File: src/rtl/paicore_recv_pkg.sv
// Shared types for the PAICORE receive session controller: FSM states,
// completion status codes and a saturating increment helper.
package paicore_recv_pkg;

  localparam int unsigned STATUS_W = 3;

  typedef enum logic [2:0] {
    S_IDLE,
    S_ARM,
    S_RECV,
    S_DRAIN,
    S_DONE
  } state_t;

  localparam logic [STATUS_W-1:0] ST_NONE      = 3'd0;
  localparam logic [STATUS_W-1:0] ST_COUNT     = 3'd1;
  localparam logic [STATUS_W-1:0] ST_TIMEOUT   = 3'd2;
  localparam logic [STATUS_W-1:0] ST_ABORT     = 3'd3;
  localparam logic [STATUS_W-1:0] ST_DRAIN_ERR = 3'd4;

  function automatic logic [31:0] sat_inc32(input logic [31:0] v);
    return (v == '1) ? v : v + 32'd1;
  endfunction

endpackage

File: src/rtl/paicore_recv_sched_timer.sv
// Saturating cycle counter with synchronous clear, count enable and an
// equality compare against a loadable limit.
module recv_idle_timer
  import paicore_recv_pkg::*;
#(
  parameter int unsigned WIDTH = 32
) (
  input  logic             clk,
  input  logic             rst,
  input  logic             clear,
  input  logic             enable,
  input  logic [WIDTH-1:0] limit,
  output logic             hit
);

  logic [WIDTH-1:0] count;

  always_ff @(posedge clk) begin
    if (rst || clear) begin
      count <= '0;
    end else if (enable && (count != '1)) begin
      count <= count + WIDTH'(1);
    end
  end

  assign hit = (count == limit);

endmodule

File: src/rtl/paicore_recv_sched.sv
// Receive session controller: arms, counts join-output frames, ends on
// count/timeout/abort, drains the transport. Optional perf counters under
// PAICORE_RECV_SCHED_PERF_EN.
module paicore_recv_sched
  import paicore_recv_pkg::*;
#(
  parameter int unsigned CHANNEL   = 4,
  parameter int unsigned DRAIN_MAX = 1024
) (
  input  logic                clk,
  input  logic                rst,
  input  logic                start,
  input  logic                abort,
  input  logic [31:0]         frame_num_max,
  input  logic [31:0]         idle_timeout,
  input  logic [CHANNEL-1:0]  ch_request,
  input  logic                mon_tvalid,
  input  logic                mon_tready,
  input  logic                rx_done,
  output logic                recv_busy,
  output logic                recv_done,
  output logic                rx_rcving,
  output logic [31:0]         frame_cnt,
  output logic [STATUS_W-1:0] status,
  output logic                irq,
  output logic [31:0]         perf_cycles,
  output logic [31:0]         perf_stalls
);

  state_t               state_q, state_n;
  logic [31:0]          max_q, tmo_q;
  logic [31:0]          cnt_inc, cnt_n;
  logic [STATUS_W-1:0]  status_n;
  logic                 busy_n, done_n, rcving_n, irq_n;
  logic                 handshake, activity;
  logic                 idle_hit, drain_hit;

  assign handshake = mon_tvalid & mon_tready;
  assign activity  = handshake | (|ch_request);
  assign cnt_inc   = handshake ? sat_inc32(frame_cnt) : frame_cnt;

  recv_idle_timer #(.WIDTH(32)) u_idle_timer (
    .clk    (clk),
    .rst    (rst),
    .clear  ((state_q != S_RECV) || activity),
    .enable (state_q == S_RECV),
    .limit  (tmo_q - 32'd1),
    .hit    (idle_hit)
  );

  recv_idle_timer #(.WIDTH(32)) u_drain_timer (
    .clk    (clk),
    .rst    (rst),
    .clear  (state_q != S_DRAIN),
    .enable (state_q == S_DRAIN),
    .limit  (32'(DRAIN_MAX - 1)),
    .hit    (drain_hit)
  );

  always_comb begin
    state_n  = state_q;
    status_n = status;
    cnt_n    = frame_cnt;
    unique case (state_q)
      S_IDLE: begin
        if (start) state_n = S_ARM;
      end
      S_ARM: begin
        status_n = ST_NONE;
        cnt_n    = '0;
        state_n  = S_RECV;
      end
      S_RECV: begin
        cnt_n = cnt_inc;
        if (abort) begin
          status_n = ST_ABORT;
          state_n  = S_DRAIN;
        end else if ((max_q != '0) && handshake && (cnt_inc == max_q)) begin
          status_n = ST_COUNT;
          state_n  = S_DRAIN;
        end else if ((tmo_q != '0) && idle_hit && !activity) begin
          status_n = ST_TIMEOUT;
          state_n  = S_DRAIN;
        end
      end
      S_DRAIN: begin
        cnt_n = cnt_inc;
        if (abort) begin
          status_n = ST_ABORT;
          state_n  = S_DONE;
        end else if (rx_done) begin
          state_n  = S_DONE;
        end else if (drain_hit) begin
          status_n = ST_DRAIN_ERR;
          state_n  = S_DONE;
        end
      end
      S_DONE:  state_n = S_IDLE;
      default: state_n = S_IDLE;
    endcase
    // Outputs are decoded from the next state so the flops present them
    // in the same cycle the state register enters that state.
    busy_n   = (state_n == S_RECV);
    rcving_n = (state_n == S_RECV) || (state_n == S_DRAIN);
    done_n   = (state_n == S_DRAIN) && (state_q != S_DRAIN);
    irq_n    = (state_n == S_DONE);
  end

  always_ff @(posedge clk) begin
    if (rst) begin
      state_q   <= S_IDLE;
      max_q     <= '0;
      tmo_q     <= '0;
      frame_cnt <= '0;
      status    <= ST_NONE;
      recv_busy <= 1'b0;
      recv_done <= 1'b0;
      rx_rcving <= 1'b0;
      irq       <= 1'b0;
    end else begin
      state_q   <= state_n;
      frame_cnt <= cnt_n;
      status    <= status_n;
      recv_busy <= busy_n;
      recv_done <= done_n;
      rx_rcving <= rcving_n;
      irq       <= irq_n;
      if (state_q == S_ARM) begin
        max_q <= frame_num_max;
        tmo_q <= idle_timeout;
      end
    end
  end

`ifdef PAICORE_RECV_SCHED_PERF_EN
  logic [31:0] cyc_q, stall_q;
  logic        active;

  assign active = (state_q == S_RECV) || (state_q == S_DRAIN);

  always_ff @(posedge clk) begin
    if (rst || (state_q == S_ARM)) begin
      cyc_q   <= '0;
      stall_q <= '0;
    end else if (active) begin
      cyc_q <= sat_inc32(cyc_q);
      if (mon_tvalid && !mon_tready) stall_q <= sat_inc32(stall_q);
    end
  end

  assign perf_cycles = cyc_q;
  assign perf_stalls = stall_q;
`else
  assign perf_cycles = '0;
  assign perf_stalls = '0;
`endif

endmodule

File: config.mk
export PLATFORM = asap7
export DESIGN_NAME = paicore_recv_sched
export DESIGN_NICKNAME = d
export VERILOG_FILES = /design/src/rtl/paicore_recv_pkg.sv /design/src/rtl/paicore_recv_sched_timer.sv /design/src/rtl/paicore_recv_sched.sv
export SDC_FILE = /design/constraint.sdc
export NUM_CORES = 1
export LEC_CHECK = 0
export BUFFER_PORTS_ARGS = -buffer_cell BUFx2_ASAP7_75t_R
export CAP_MARGIN = 10
export CORE_MARGIN = 2
export CORE_UTILIZATION = 40
export CORNER = TC
export DETAILED_ROUTE_END_ITERATION = 7
export HOLD_SLACK_MARGIN = 6.0
export MAX_ROUTING_LAYER = M5
export PLACE_DENSITY = 0.59
export RECOVER_POWER = 25
export SYNTH_ARGS = -nofsm -noshare
export SYNTH_HDL_FRONTEND = slang
export SYNTH_SLANG_ARGS = --single-unit
export TNS_END_PERCENT = 50
File: constraint.sdc
# times in ps, capacitances in fF
create_clock -name clk -period 470 [get_ports clk]
set_input_delay 94 -clock clk [delete_from_list [all_inputs] [get_ports clk]]
set_output_delay 94 -clock clk [all_outputs]
set_load 3 [all_outputs]
File: asap7_excerpts/config.mk
# From asap7/config.mk (excerpt)
# A value set with ?= is a default, which the design's own settings replace.
export DONT_USE_CELLS          = *x1p*_ASAP7* *xp*_ASAP7*
export DONT_USE_CELLS          += SDF* ICG*
export IO_PLACER_H             ?= M4
export IO_PLACER_V             ?= M5
export PLACE_DENSITY ?= 0.60
export MIN_ROUTING_LAYER       ?= M2
export MIN_CLK_ROUTING_LAYER   ?= M4
export MAX_ROUTING_LAYER       ?= M7
File: asap7_excerpts/tech.lef
# From asap7/lef/asap7_tech_1x_201209.lef (excerpt)
LAYER M2
  TYPE ROUTING ;
  DIRECTION HORIZONTAL ;
  WIDTH 0.018 ;
  PITCH 0.045 0.036 ;
END M2
LAYER M3
  TYPE ROUTING ;
  DIRECTION VERTICAL ;
  PITCH 0.036 ;
  WIDTH 0.018 ;
END M3
LAYER M4
  TYPE ROUTING ;
  DIRECTION HORIZONTAL ;
  PITCH 0.048 ;
  WIDTH 0.024 ;
END M4
LAYER M5
  TYPE ROUTING ;
  DIRECTION VERTICAL ;
  PITCH 0.048 ;
  WIDTH 0.024 ;
END M5
LAYER M6
  TYPE ROUTING ;
  DIRECTION HORIZONTAL ;
  PITCH 0.064 ;
  WIDTH 0.032 ;
END M6
LAYER M7
  TYPE ROUTING ;
  DIRECTION VERTICAL ;
  PITCH 0.064 ;
  WIDTH 0.032 ;
  TYPE ROUTING ;
  DIRECTION VERTICAL ;
END M7
# From asap7/lef/asap7sc7p5t_28_R_1x_220121a.lef (excerpt)
SITE asap7sc7p5t
  CLASS CORE ;
  SIZE 0.054 BY 0.270 ;
END asap7sc7p5t
File: asap7_excerpts/setRC.tcl
# From asap7/setRC.tcl (excerpt)
# Resistance in kohm and capacitance in fF, per um of wire. Final timing uses extracted values instead.
set_layer_rc -layer M2 -resistance 4.62311E-02 -capacitance 1.84542E-01
set_layer_rc -layer M3 -resistance 3.63251E-02 -capacitance 1.53955E-01
set_layer_rc -layer M4 -resistance 2.03083E-02 -capacitance 1.89434E-01
set_layer_rc -layer M5 -resistance 1.93005E-02 -capacitance 1.71593E-01
set_layer_rc -layer M6 -resistance 1.18619E-02 -capacitance 1.76146E-01
set_layer_rc -layer M7 -resistance 1.25311E-02 -capacitance 1.47030E-01
set_wire_rc -signal -resistance 3.23151E-02 -capacitance 1.73323E-01
set_wire_rc -clock -resistance 5.13971E-02 -capacitance 1.44549E-01
File: asap7_excerpts/cells.lib
/* Excerpt of the cell library that the flow read, with its values unchanged. It holds, for a
   selection of cell families, the type with the most total area after synthesis. It also covers
   part of the worst setup path after layout. Delay tables are given for some arcs of that path, cut
   to the rows and columns near its slews and loads. Where several tables fit an arc's edges, the
   slowest sets its delay; tables that set no delay on this path are left out. Further tables are
   examples, with their first few index points only. All files have the units and conditions of the
   first. Everything else is left out. */
/* asap7/lib/NLDM/asap7sc7p5t_AO_RVT_TT_nldm_211120.lib.gz */
library (asap7sc7p5t_AO_RVT_TT_nldm_211120) {
  delay_model : table_lookup;
  capacitive_load_unit (1,ff);
  leakage_power_unit : "1pW";
  time_unit : "1ps";
  voltage_unit : "1V";
  nom_temperature : 25;
  nom_voltage : 0.7;
  operating_conditions (PVT_0P7V_25C) {
    process : 1;
    temperature : 25;
    voltage : 0.7;
  }
  lu_table_template (delay_template_7x7_x1) {
    variable_1 : input_net_transition;
    variable_2 : total_output_net_capacitance;
  }
  cell (AOI21x1_ASAP7_75t_R) {
    area : 0.11664;
    pin (Y) {
      direction : output;
      function : "(!A1 * !B) + (!A2 * !B)";
      timing () {
        related_pin : "A1";
        timing_sense : negative_unate;
        timing_type : combinational;
        cell_rise (delay_template_7x7_x1) {
          index_1 ("5, 10");
          index_2 ("0.36, 0.72");
          values ( \
            "8.22399, 9.76198", \
            "9.4793, 11.0027" \
          );
        }
      }
    }
    pin (A1) {
      direction : input;
      capacitance : 1.11252;
    }
    pin (A2) {
      direction : input;
      capacitance : 0.963289;
    }
    pin (B) {
      direction : input;
      capacitance : 1.13437;
    }
  }
}
/* asap7/lib/NLDM/asap7sc7p5t_INVBUF_RVT_TT_nldm_220122.lib.gz */
library (asap7sc7p5t_INVBUF_RVT_TT_nldm_211120) {
  lu_table_template (delay_template_7x7_x1) {
    variable_1 : input_net_transition;
    variable_2 : total_output_net_capacitance;
  }
  cell (BUFx2_ASAP7_75t_R) {
    area : 0.0729;
    leakage_power () {
      value : 136.426;
    }
    pin (Y) {
      direction : output;
      function : "A";
    }
    pin (A) {
      direction : input;
      capacitance : 0.534279;
    }
  }
  cell (BUFx6f_ASAP7_75t_R) {
    area : 0.1458;
    pin (Y) {
      direction : output;
      function : "A";
      timing () {
        related_pin : "A";
        timing_sense : positive_unate;
        timing_type : combinational;
        cell_fall (delay_template_7x7_x1) {
          index_1 ("10, 20, 40, 80, 160");
          index_2 ("2.88, 5.76");
          values ( \
            "17.6858, 19.9362", \
            "21.2604, 23.4789", \
            "27.2737, 29.6023", \
            "35.5785, 38.1133", \
            "46.8189, 49.6562" \
          );
        }
      }
    }
    pin (A) {
      direction : input;
      capacitance : 1.20287;
    }
  }
}
/* asap7/lib/NLDM/asap7sc7p5t_OA_RVT_TT_nldm_211120.lib.gz */
library (asap7sc7p5t_OA_RVT_TT_nldm_211120) {
  lu_table_template (delay_template_7x7_x1) {
    variable_1 : input_net_transition;
    variable_2 : total_output_net_capacitance;
  }
  cell (OA21x2_ASAP7_75t_R) {
    area : 0.10206;
    pin (Y) {
      direction : output;
      function : "(A1 * B) + (A2 * B)";
      timing () {
        related_pin : "B";
        timing_sense : positive_unate;
        timing_type : combinational;
        when : "(A1 * !A2)";
        cell_fall (delay_template_7x7_x1) {
          index_1 ("5, 10");
          index_2 ("1.44, 2.88");
          values ( \
            "16.9089, 19.8966", \
            "18.7101, 21.695" \
          );
        }
      }
    }
    pin (A1) {
      direction : input;
      capacitance : 0.554684;
    }
    pin (A2) {
      direction : input;
      capacitance : 0.584891;
    }
    pin (B) {
      direction : input;
      capacitance : 0.572654;
    }
  }
}
/* asap7/lib/NLDM/asap7sc7p5t_SEQ_RVT_TT_nldm_220123.lib */
library (asap7sc7p5t_SEQ_RVT_TT_nldm_220123) {
  lu_table_template (delay_template_7x7) {
    variable_1 : input_net_transition;
    variable_2 : total_output_net_capacitance;
  }
  power_lut_template (passive_power_template_7x1) {
    variable_1 : input_transition_time;
  }
  cell (DFFHQNx1_ASAP7_75t_R) {
    area : 0.2916;
    leakage_power () {
      value : 229.737;
    }
    pin (QN) {
      direction : output;
      function : "IQN";
      timing () {
        related_pin : "CLK";
        timing_sense : non_unate;
        timing_type : rising_edge;
        cell_fall (delay_template_7x7) {
          index_1 ("10, 20");
          index_2 ("1.44, 2.88");
          values ( \
            "52.3665, 60.6831", \
            "55.6394, 63.9543" \
          );
        }
      }
    }
    pin (CLK) {
      direction : input;
      capacitance : 0.474736;
      internal_power () {
        when : "(!D * !QN)";
        fall_power (passive_power_template_7x1) {
          index_1 ("5, 10, 20");
          values ( \
            "0.573837, 0.570405, 0.564506" \
          );
        }
      }
    }
    pin (D) {
      direction : input;
      capacitance : 0.558822;
    }
    ff (IQN,IQNN) {
      clocked_on : "CLK";
      next_state : "!D";
    }
  }
}
/* asap7/lib/NLDM/asap7sc7p5t_SIMPLE_RVT_TT_nldm_211120.lib.gz */
library (asap7sc7p5t_SIMPLE_RVT_TT_nldm_211120) {
  lu_table_template (delay_template_7x7_x1) {
    variable_1 : input_net_transition;
    variable_2 : total_output_net_capacitance;
  }
  power_lut_template (power_template_7x7_x1) {
    variable_1 : input_transition_time;
    variable_2 : total_output_net_capacitance;
  }
  cell (AND2x4_ASAP7_75t_R) {
    area : 0.1458;
    pin (Y) {
      direction : output;
      function : "(A * B)";
      timing () {
        related_pin : "B";
        timing_sense : positive_unate;
        timing_type : combinational;
        cell_rise (delay_template_7x7_x1) {
          index_1 ("5, 10, 20");
          index_2 ("2.88, 5.76, 11.52");
          values ( \
            "18.6756, 22.2682, 28.5449", \
            "20.1789, 23.7591, 30.0405", \
            "23.3771, 26.9482, 33.2286" \
          );
        }
      }
    }
    pin (A) {
      direction : input;
      capacitance : 1.02282;
    }
    pin (B) {
      direction : input;
      capacitance : 0.986417;
    }
  }
  cell (NAND2x1_ASAP7_75t_R) {
    area : 0.08748;
    leakage_power () {
      value : 91.2355;
    }
    pin (Y) {
      direction : output;
      function : "(!A) + (!B)";
      internal_power () {
        related_pin : "B";
        rise_power (power_template_7x7_x1) {
          index_1 ("5, 10");
          index_2 ("0.72, 1.44");
          values ( \
            "0.193895, 0.201608", \
            "0.186267, 0.19231" \
          );
        }
      }
    }
    pin (A) {
      direction : input;
      capacitance : 0.990183;
    }
    pin (B) {
      direction : input;
      capacitance : 0.990331;
    }
  }
  cell (OR4x2_ASAP7_75t_R) {
    area : 0.11664;
    pin (Y) {
      direction : output;
      function : "(A) + (B) + (C) + (D)";
      timing () {
        related_pin : "D";
        timing_sense : positive_unate;
        timing_type : combinational;
        cell_fall (delay_template_7x7_x1) {
          index_1 ("10, 20, 40, 80");
          index_2 ("1.44, 2.88");
          values ( \
            "46.4845, 51.2015", \
            "48.3462, 53.0483", \
            "51.7087, 56.423", \
            "57.3003, 62.1038" \
          );
        }
      }
    }
    pin (A) {
      direction : input;
      capacitance : 0.594252;
    }
    pin (B) {
      direction : input;
      capacitance : 0.551577;
    }
    pin (C) {
      direction : input;
      capacitance : 0.548324;
    }
    pin (D) {
      direction : input;
      capacitance : 0.565738;
    }
  }
  cell (XNOR2x2_ASAP7_75t_R) {
    area : 0.16038;
    pin (Y) {
      direction : output;
      function : "(A * B) + (!A * !B)";
      timing () {
        related_pin : "A";
        timing_sense : negative_unate;
        timing_type : combinational;
        when : "!B";
        cell_rise (delay_template_7x7_x1) {
          index_1 ("10, 20, 40");
          index_2 ("1.44, 2.88");
          values ( \
            "30.276, 33.5852", \
            "32.8098, 36.1155", \
            "36.9053, 40.2208" \
          );
        }
      }
    }
    pin (A) {
      direction : input;
      capacitance : 0.972655;
    }
    pin (B) {
      direction : input;
      capacitance : 0.940348;
    }
  }
}
# == Cells and area after synthesis, for the excerpt's cell types ==
# synth_cells_by_type
cell_type,count,area_um2
DFFHQNx1,168,48.989
NAND2x1,110,9.623
BUFx2,124,9.040
XNOR2x2,48,7.698
OA21x2,46,4.695
AOI21x1,18,2.100
BUFx6f,7,1.021
OR4x2,8,0.933
other types (34),703,71.573
all cells,1232,155.671

# == Slew, load and delay along the final worst setup path ==
# Extracted parasitics: loads include the wires, and delays are computed at the effective capacitance, not at the whole load.
# layout_path_start
path_type,reg-to-reg
launch_clk_at_ps,89.1
# layout_path_arcs
cell_type,pins,edges,wire_delay_in_ps,in_slew_ps,fanout,output_load_fF,arc_delay_ps,out_arrival_ps
DFFHQNx1,CLK->QN,rise->fall,0.0,18.2,3,1.93,57.8,146.9
OR4x2,D->Y,fall->fall,0.2,29.1,1,0.68,47.4,194.4
OR4x2,D->Y,fall->fall,0.1,14.1,2,1.44,47.2,241.7
OR4x2,A->Y,fall->fall,0.1,16.9,8,7.87,59.1,300.9
BUFx6f,A->Y,fall->fall,0.4,41.6,4,3.74,28.2,329.5
BUFx6f,A->Y,fall->fall,0.3,10.4,2,1.65,16.8,346.6
OA21x2,B->Y,fall->fall,0.1,6.5,2,2.24,19.0,365.8
XNOR2x2,A->Y,fall->rise,0.3,14.3,1,1.09,30.5,396.6
AND2x4,B->Y,rise->rise,0.1,11.7,1,2.22,19.8,416.5
AND5x2,E->Y,rise->rise,0.3,10.1,2,2.33,43.0,459.8
AND5x2,A->Y,rise->rise,0.2,20.2,2,2.24,36.4,496.4
OAI21x1,A2->Y,rise->fall,0.4,19.9,2,1.87,14.7,511.4
BUFx6f,A->Y,fall->fall,0.2,28.8,3,3.17,24.1,535.7
AOI21x1,A1->Y,fall->rise,0.2,8.9,1,0.71,10.7,546.6
# layout_capture
arrival_ps,546.7
t_required_ps,542.6
setup_slack_ps,-4.1

==> flow_summary.yaml <==
run_status:
  status: "finished with violations"
  violations: "setup timing"
setup_path:
  slowest_stage: "OR4x2"
  crit_start: "frame_cnt[9]"
  regToRegSetupSlack_ps: -4
  cp.arrival_ps: 547
  worstSetupEndpoint: "state_q[0]"
  critical_path.max_fanout: 8
  worstSetupStartpointType: "flip-flop"
  path_depth: 13
  worstPathRequired_ps: 543
  reg2reg_from: "frame_cnt[9]"
  crit_type: "reg2reg"
  critical_path.max_stage_delay_ps: 59
  path_cells: "OR4x2 -> OR4x2 -> OR4x2 -> BUFx6f -> BUFx6f -> OA21x2 -> XNOR2x2 -> AND2x4 -> AND5x2 -> AND5x2 -> OAI21x1 -> BUFx6f -> AOI21x1"
  endpoint_kind: "flip-flop"
  reg2regPathDepth: 13
  crit_buf_inv: 3
  r2r_end: "state_q[0]"
  crit_family: "simple AND/OR/NAND/NOR gates"
final_layout:
  final_common_cell: "DFFHQNx1"
  final_cell_mix: "168 x DFFHQNx1, 134 x BUFx2, 110 x NAND2x1, 93 x BUFx3, 78 x INVx1"
  drive_above_1_share_pct: 41.7
  fin_nets: 1487
  area_growth_pct: 14.2
  antenna_cells: 0
  stdcell_count: 1569
place:
  dp_slack_ps: -15.7
  place.gp.congestion: 0.660
  dp_hpwl_um: 3120
  io_buffers: 113
  place_inst: 1527
yosys:
  syn_area_per_cell_um2: 0.126
  netlist_instances: 1232
  synth_top_area_share_pct: 31.5
  syn_area_um2: 156
  synth_warnings: 1
  synthTopCellsByArea: "DFFHQNx1 31%, NAND2x1 6.2%, BUFx2 5.8%"
  synth.distinct_cells: 42
  synth-seq-cells: 168
  async_flop_share_pct: 0
  yosysSeqAreaShare_pct: 31.5
  yosys.area.top_type: "DFFHQNx1"
  synth-main-ff-cell: "DFFHQNx1"
worst_hold_path:
  hold_depth: 2
  min_path_type: "in2reg"
die:
  row_count: 72
  die_y_um: 23.7
  core_area_um2: 382
  die_w_um: 23.7
  start_util_pct: 40.7
  die-area_um2: 563
  ios: 178
clocking:
  ctsRootBufferMaster: "BUFx4"
  clkTransAtPathRegs_ps: 21
  cts_made_buffers: 17
  htreeDepth: 4
  insertion_delay_ps: 91
  clock_sinks: 168
  hold_buffers: 0
  cts_buffer_depth: 2
  cts_tree: "done"
sta:
  setup_slack_ps: -4.12
  slew_violations: 0
  rsz0062_at_grt: "true"
  setup_viol: 3
  maxClockFrequency_mhz: 2110
  max_slew.worst_pin.slew_ps: 245
  max-slew-margin-rel_pct: 23.4
  fin_crit_ps: 474
  hold_viol_final: 0
  fin_skew_ps: 7.29
  fin_crit_sh_pct: 101
grt:
  grt_pass1_vias: 10700
  grt_max_degree: 57
  grtUsageTotal_pct: 10.9
  grt-ovfl-total: 0
  grt_pass1_wl_um: 5960
drt:
  ant_nets: 0
  wl_m3_um: 1780
  drt_iter0_markers: 263
  routed-wl-m4_um: 381
  firstDrtPassIters: 5
  routedWlPerCell_um: 2.54
  num_vias: 11800
  wl_m2_um: 1710
  vias_per_cell: 7.52
  wl_um: 3990
  drc_errors: 0
  top_layer: "M5"
pwr:
  irDropWorstVdd_mv: 2.39
  p_leak_nw: 176
  total_power_mw: 1.15
  power_density_mw_per_mm2: 6480
flow_run:
  maxCapViolCount: 0
## report_power, final
group | switching (mW) | internal, mW | leakage [nW] | total (mW)
Combinational | 0.134 | 0.137 | 131 | 0.270
Sequential | 0.0264 | 0.453 | 37.1 | 0.479
Clock | 0.192 | 0.210 | 8.36 | 0.402
## per-stage QoR
step / hold WS (ps) / util [%] / setup TNS (ps) / cell area [um2]
final: 33.5 / 46.5 / -4.90 / 178
after global routing: 27.5 / 46.5 / -50.6 / 178
after CTS: 31.3 / 46.5 / -1.50 / 178
after detailed placement: 67.0 / 44.6 / -32.3 / 170
after global placement: 65.6 / 44.6 / -19.8 / 170
after floorplan: 64.3 / - / -33.5 / 159
## sequential cells by signal, indices dropped and copies added (netlist names)
| name | flops |
|---|---|
| frame_cnt | 32 |
| irq | 1 |
| max_q | 32 |
| recv_busy | 1 |
| recv_done | 1 |
| state_q | 2 |
| status | 3 |
| tmo_q | 32 |
| u_drain_timer.count | 32 |
| u_idle_timer.count | 32 |
## layer usage
layer,vias to the layer above,GRT usage (%)
M4,101,2.97
M2,6460,20.5
M5,0,1.83
M3,641,15.5
M1,4590,-
M6,0,-
M7,-,-
## worst reg2reg max path, delay by kind of cell (launching register included)
kind,cells,stage delay (ps)
AND/OR/NAND/NOR,6,254
buffers and inverters,3,70
flip-flops,1,58
AO/OA/AOI/OAI,3,45
XOR/XNOR,1,31
## kinds of logic (layout without fill, tap and decap cells)
| family | Yosys count | in the layout | synth area share, % |
|---|---|---|---|
| compound gates | 261 | 261 | 19.9 |
| xor+xnor | 82 | 82 | 8.45 |
| buf+inv | 217 | 347 | 9.15 |
| flops | 168 | 168 | 31.5 |
| other cells | 1 | 64 | 0.0281 |
| simple gates | 503 | 503 | 31.0 |
## cell usage after synthesis, types with 3 or more instances
| master | number |
|---|---|
| AO22x1 | 3 |
| OR2x2 | 32 |
| BUFx3 | 3 |
| AO211x2 | 4 |
| OR4x2 | 8 |
| INVx1 | 79 |
| AOI211x1 | 7 |
| XOR2x2 | 34 |
| NOR2x1 | 41 |
| OA21x2 | 46 |
| BUFx2 | 124 |
| OR5x2 | 3 |
| BUFx6f | 7 |
| AO21x1 | 42 |
| NAND3x1 | 8 |
| OAI22x1 | 6 |
| AOI21x1 | 18 |
| OR5x1 | 12 |
| OA31x2 | 4 |
| BUFx4f | 4 |
| OAI21x1 | 39 |
| NAND2x1 | 110 |
| AND3x1 | 68 |
| AOI22x1 | 6 |
| AND2x2 | 58 |
| OR3x1 | 56 |
| AND4x1 | 32 |
| NOR3x1 | 10 |
| XNOR2x2 | 48 |
| OR4x1 | 36 |
| OA211x2 | 72 |
| OA22x2 | 5 |
| DFFHQNx1 | 168 |
| AO221x1 | 5 |
| AND5x1 | 25 |
## final cells by class
cell class	instances	area [um2]
Clock buffer	21	4.33
Clock inverter	11	1.94
Fill cell	2028	204
Inverter	79	3.47
Multi-Input combinational cell	846	92.8
Sequential cell	168	49.0
Tap cell	144	4.20
Tie cell	64	2.80
Timing Repair Buffer	236	19.2
## timing repair
action	in CTS	in global routing
setup endpoints to repair	4	6
setup buffers	6	3
gates resized for setup	5	4
gates cloned	0	1
pin swaps	7	7
## worst min path at each step
stage               slack [ps]                     end                   start
floorplan                   64  u_drain_timer.count[8]  u_drain_timer.count[8]
global placement            66  u_drain_timer.count[8]  u_drain_timer.count[8]
detailed placement          67  u_drain_timer.count[8]  u_drain_timer.count[8]
CTS                         31                max_q[6]        frame_num_max[6]
global route                27                max_q[8]        frame_num_max[8]
finish                      34                max_q[8]        frame_num_max[8]
Note: power is estimated with default switching activity, not from simulation.
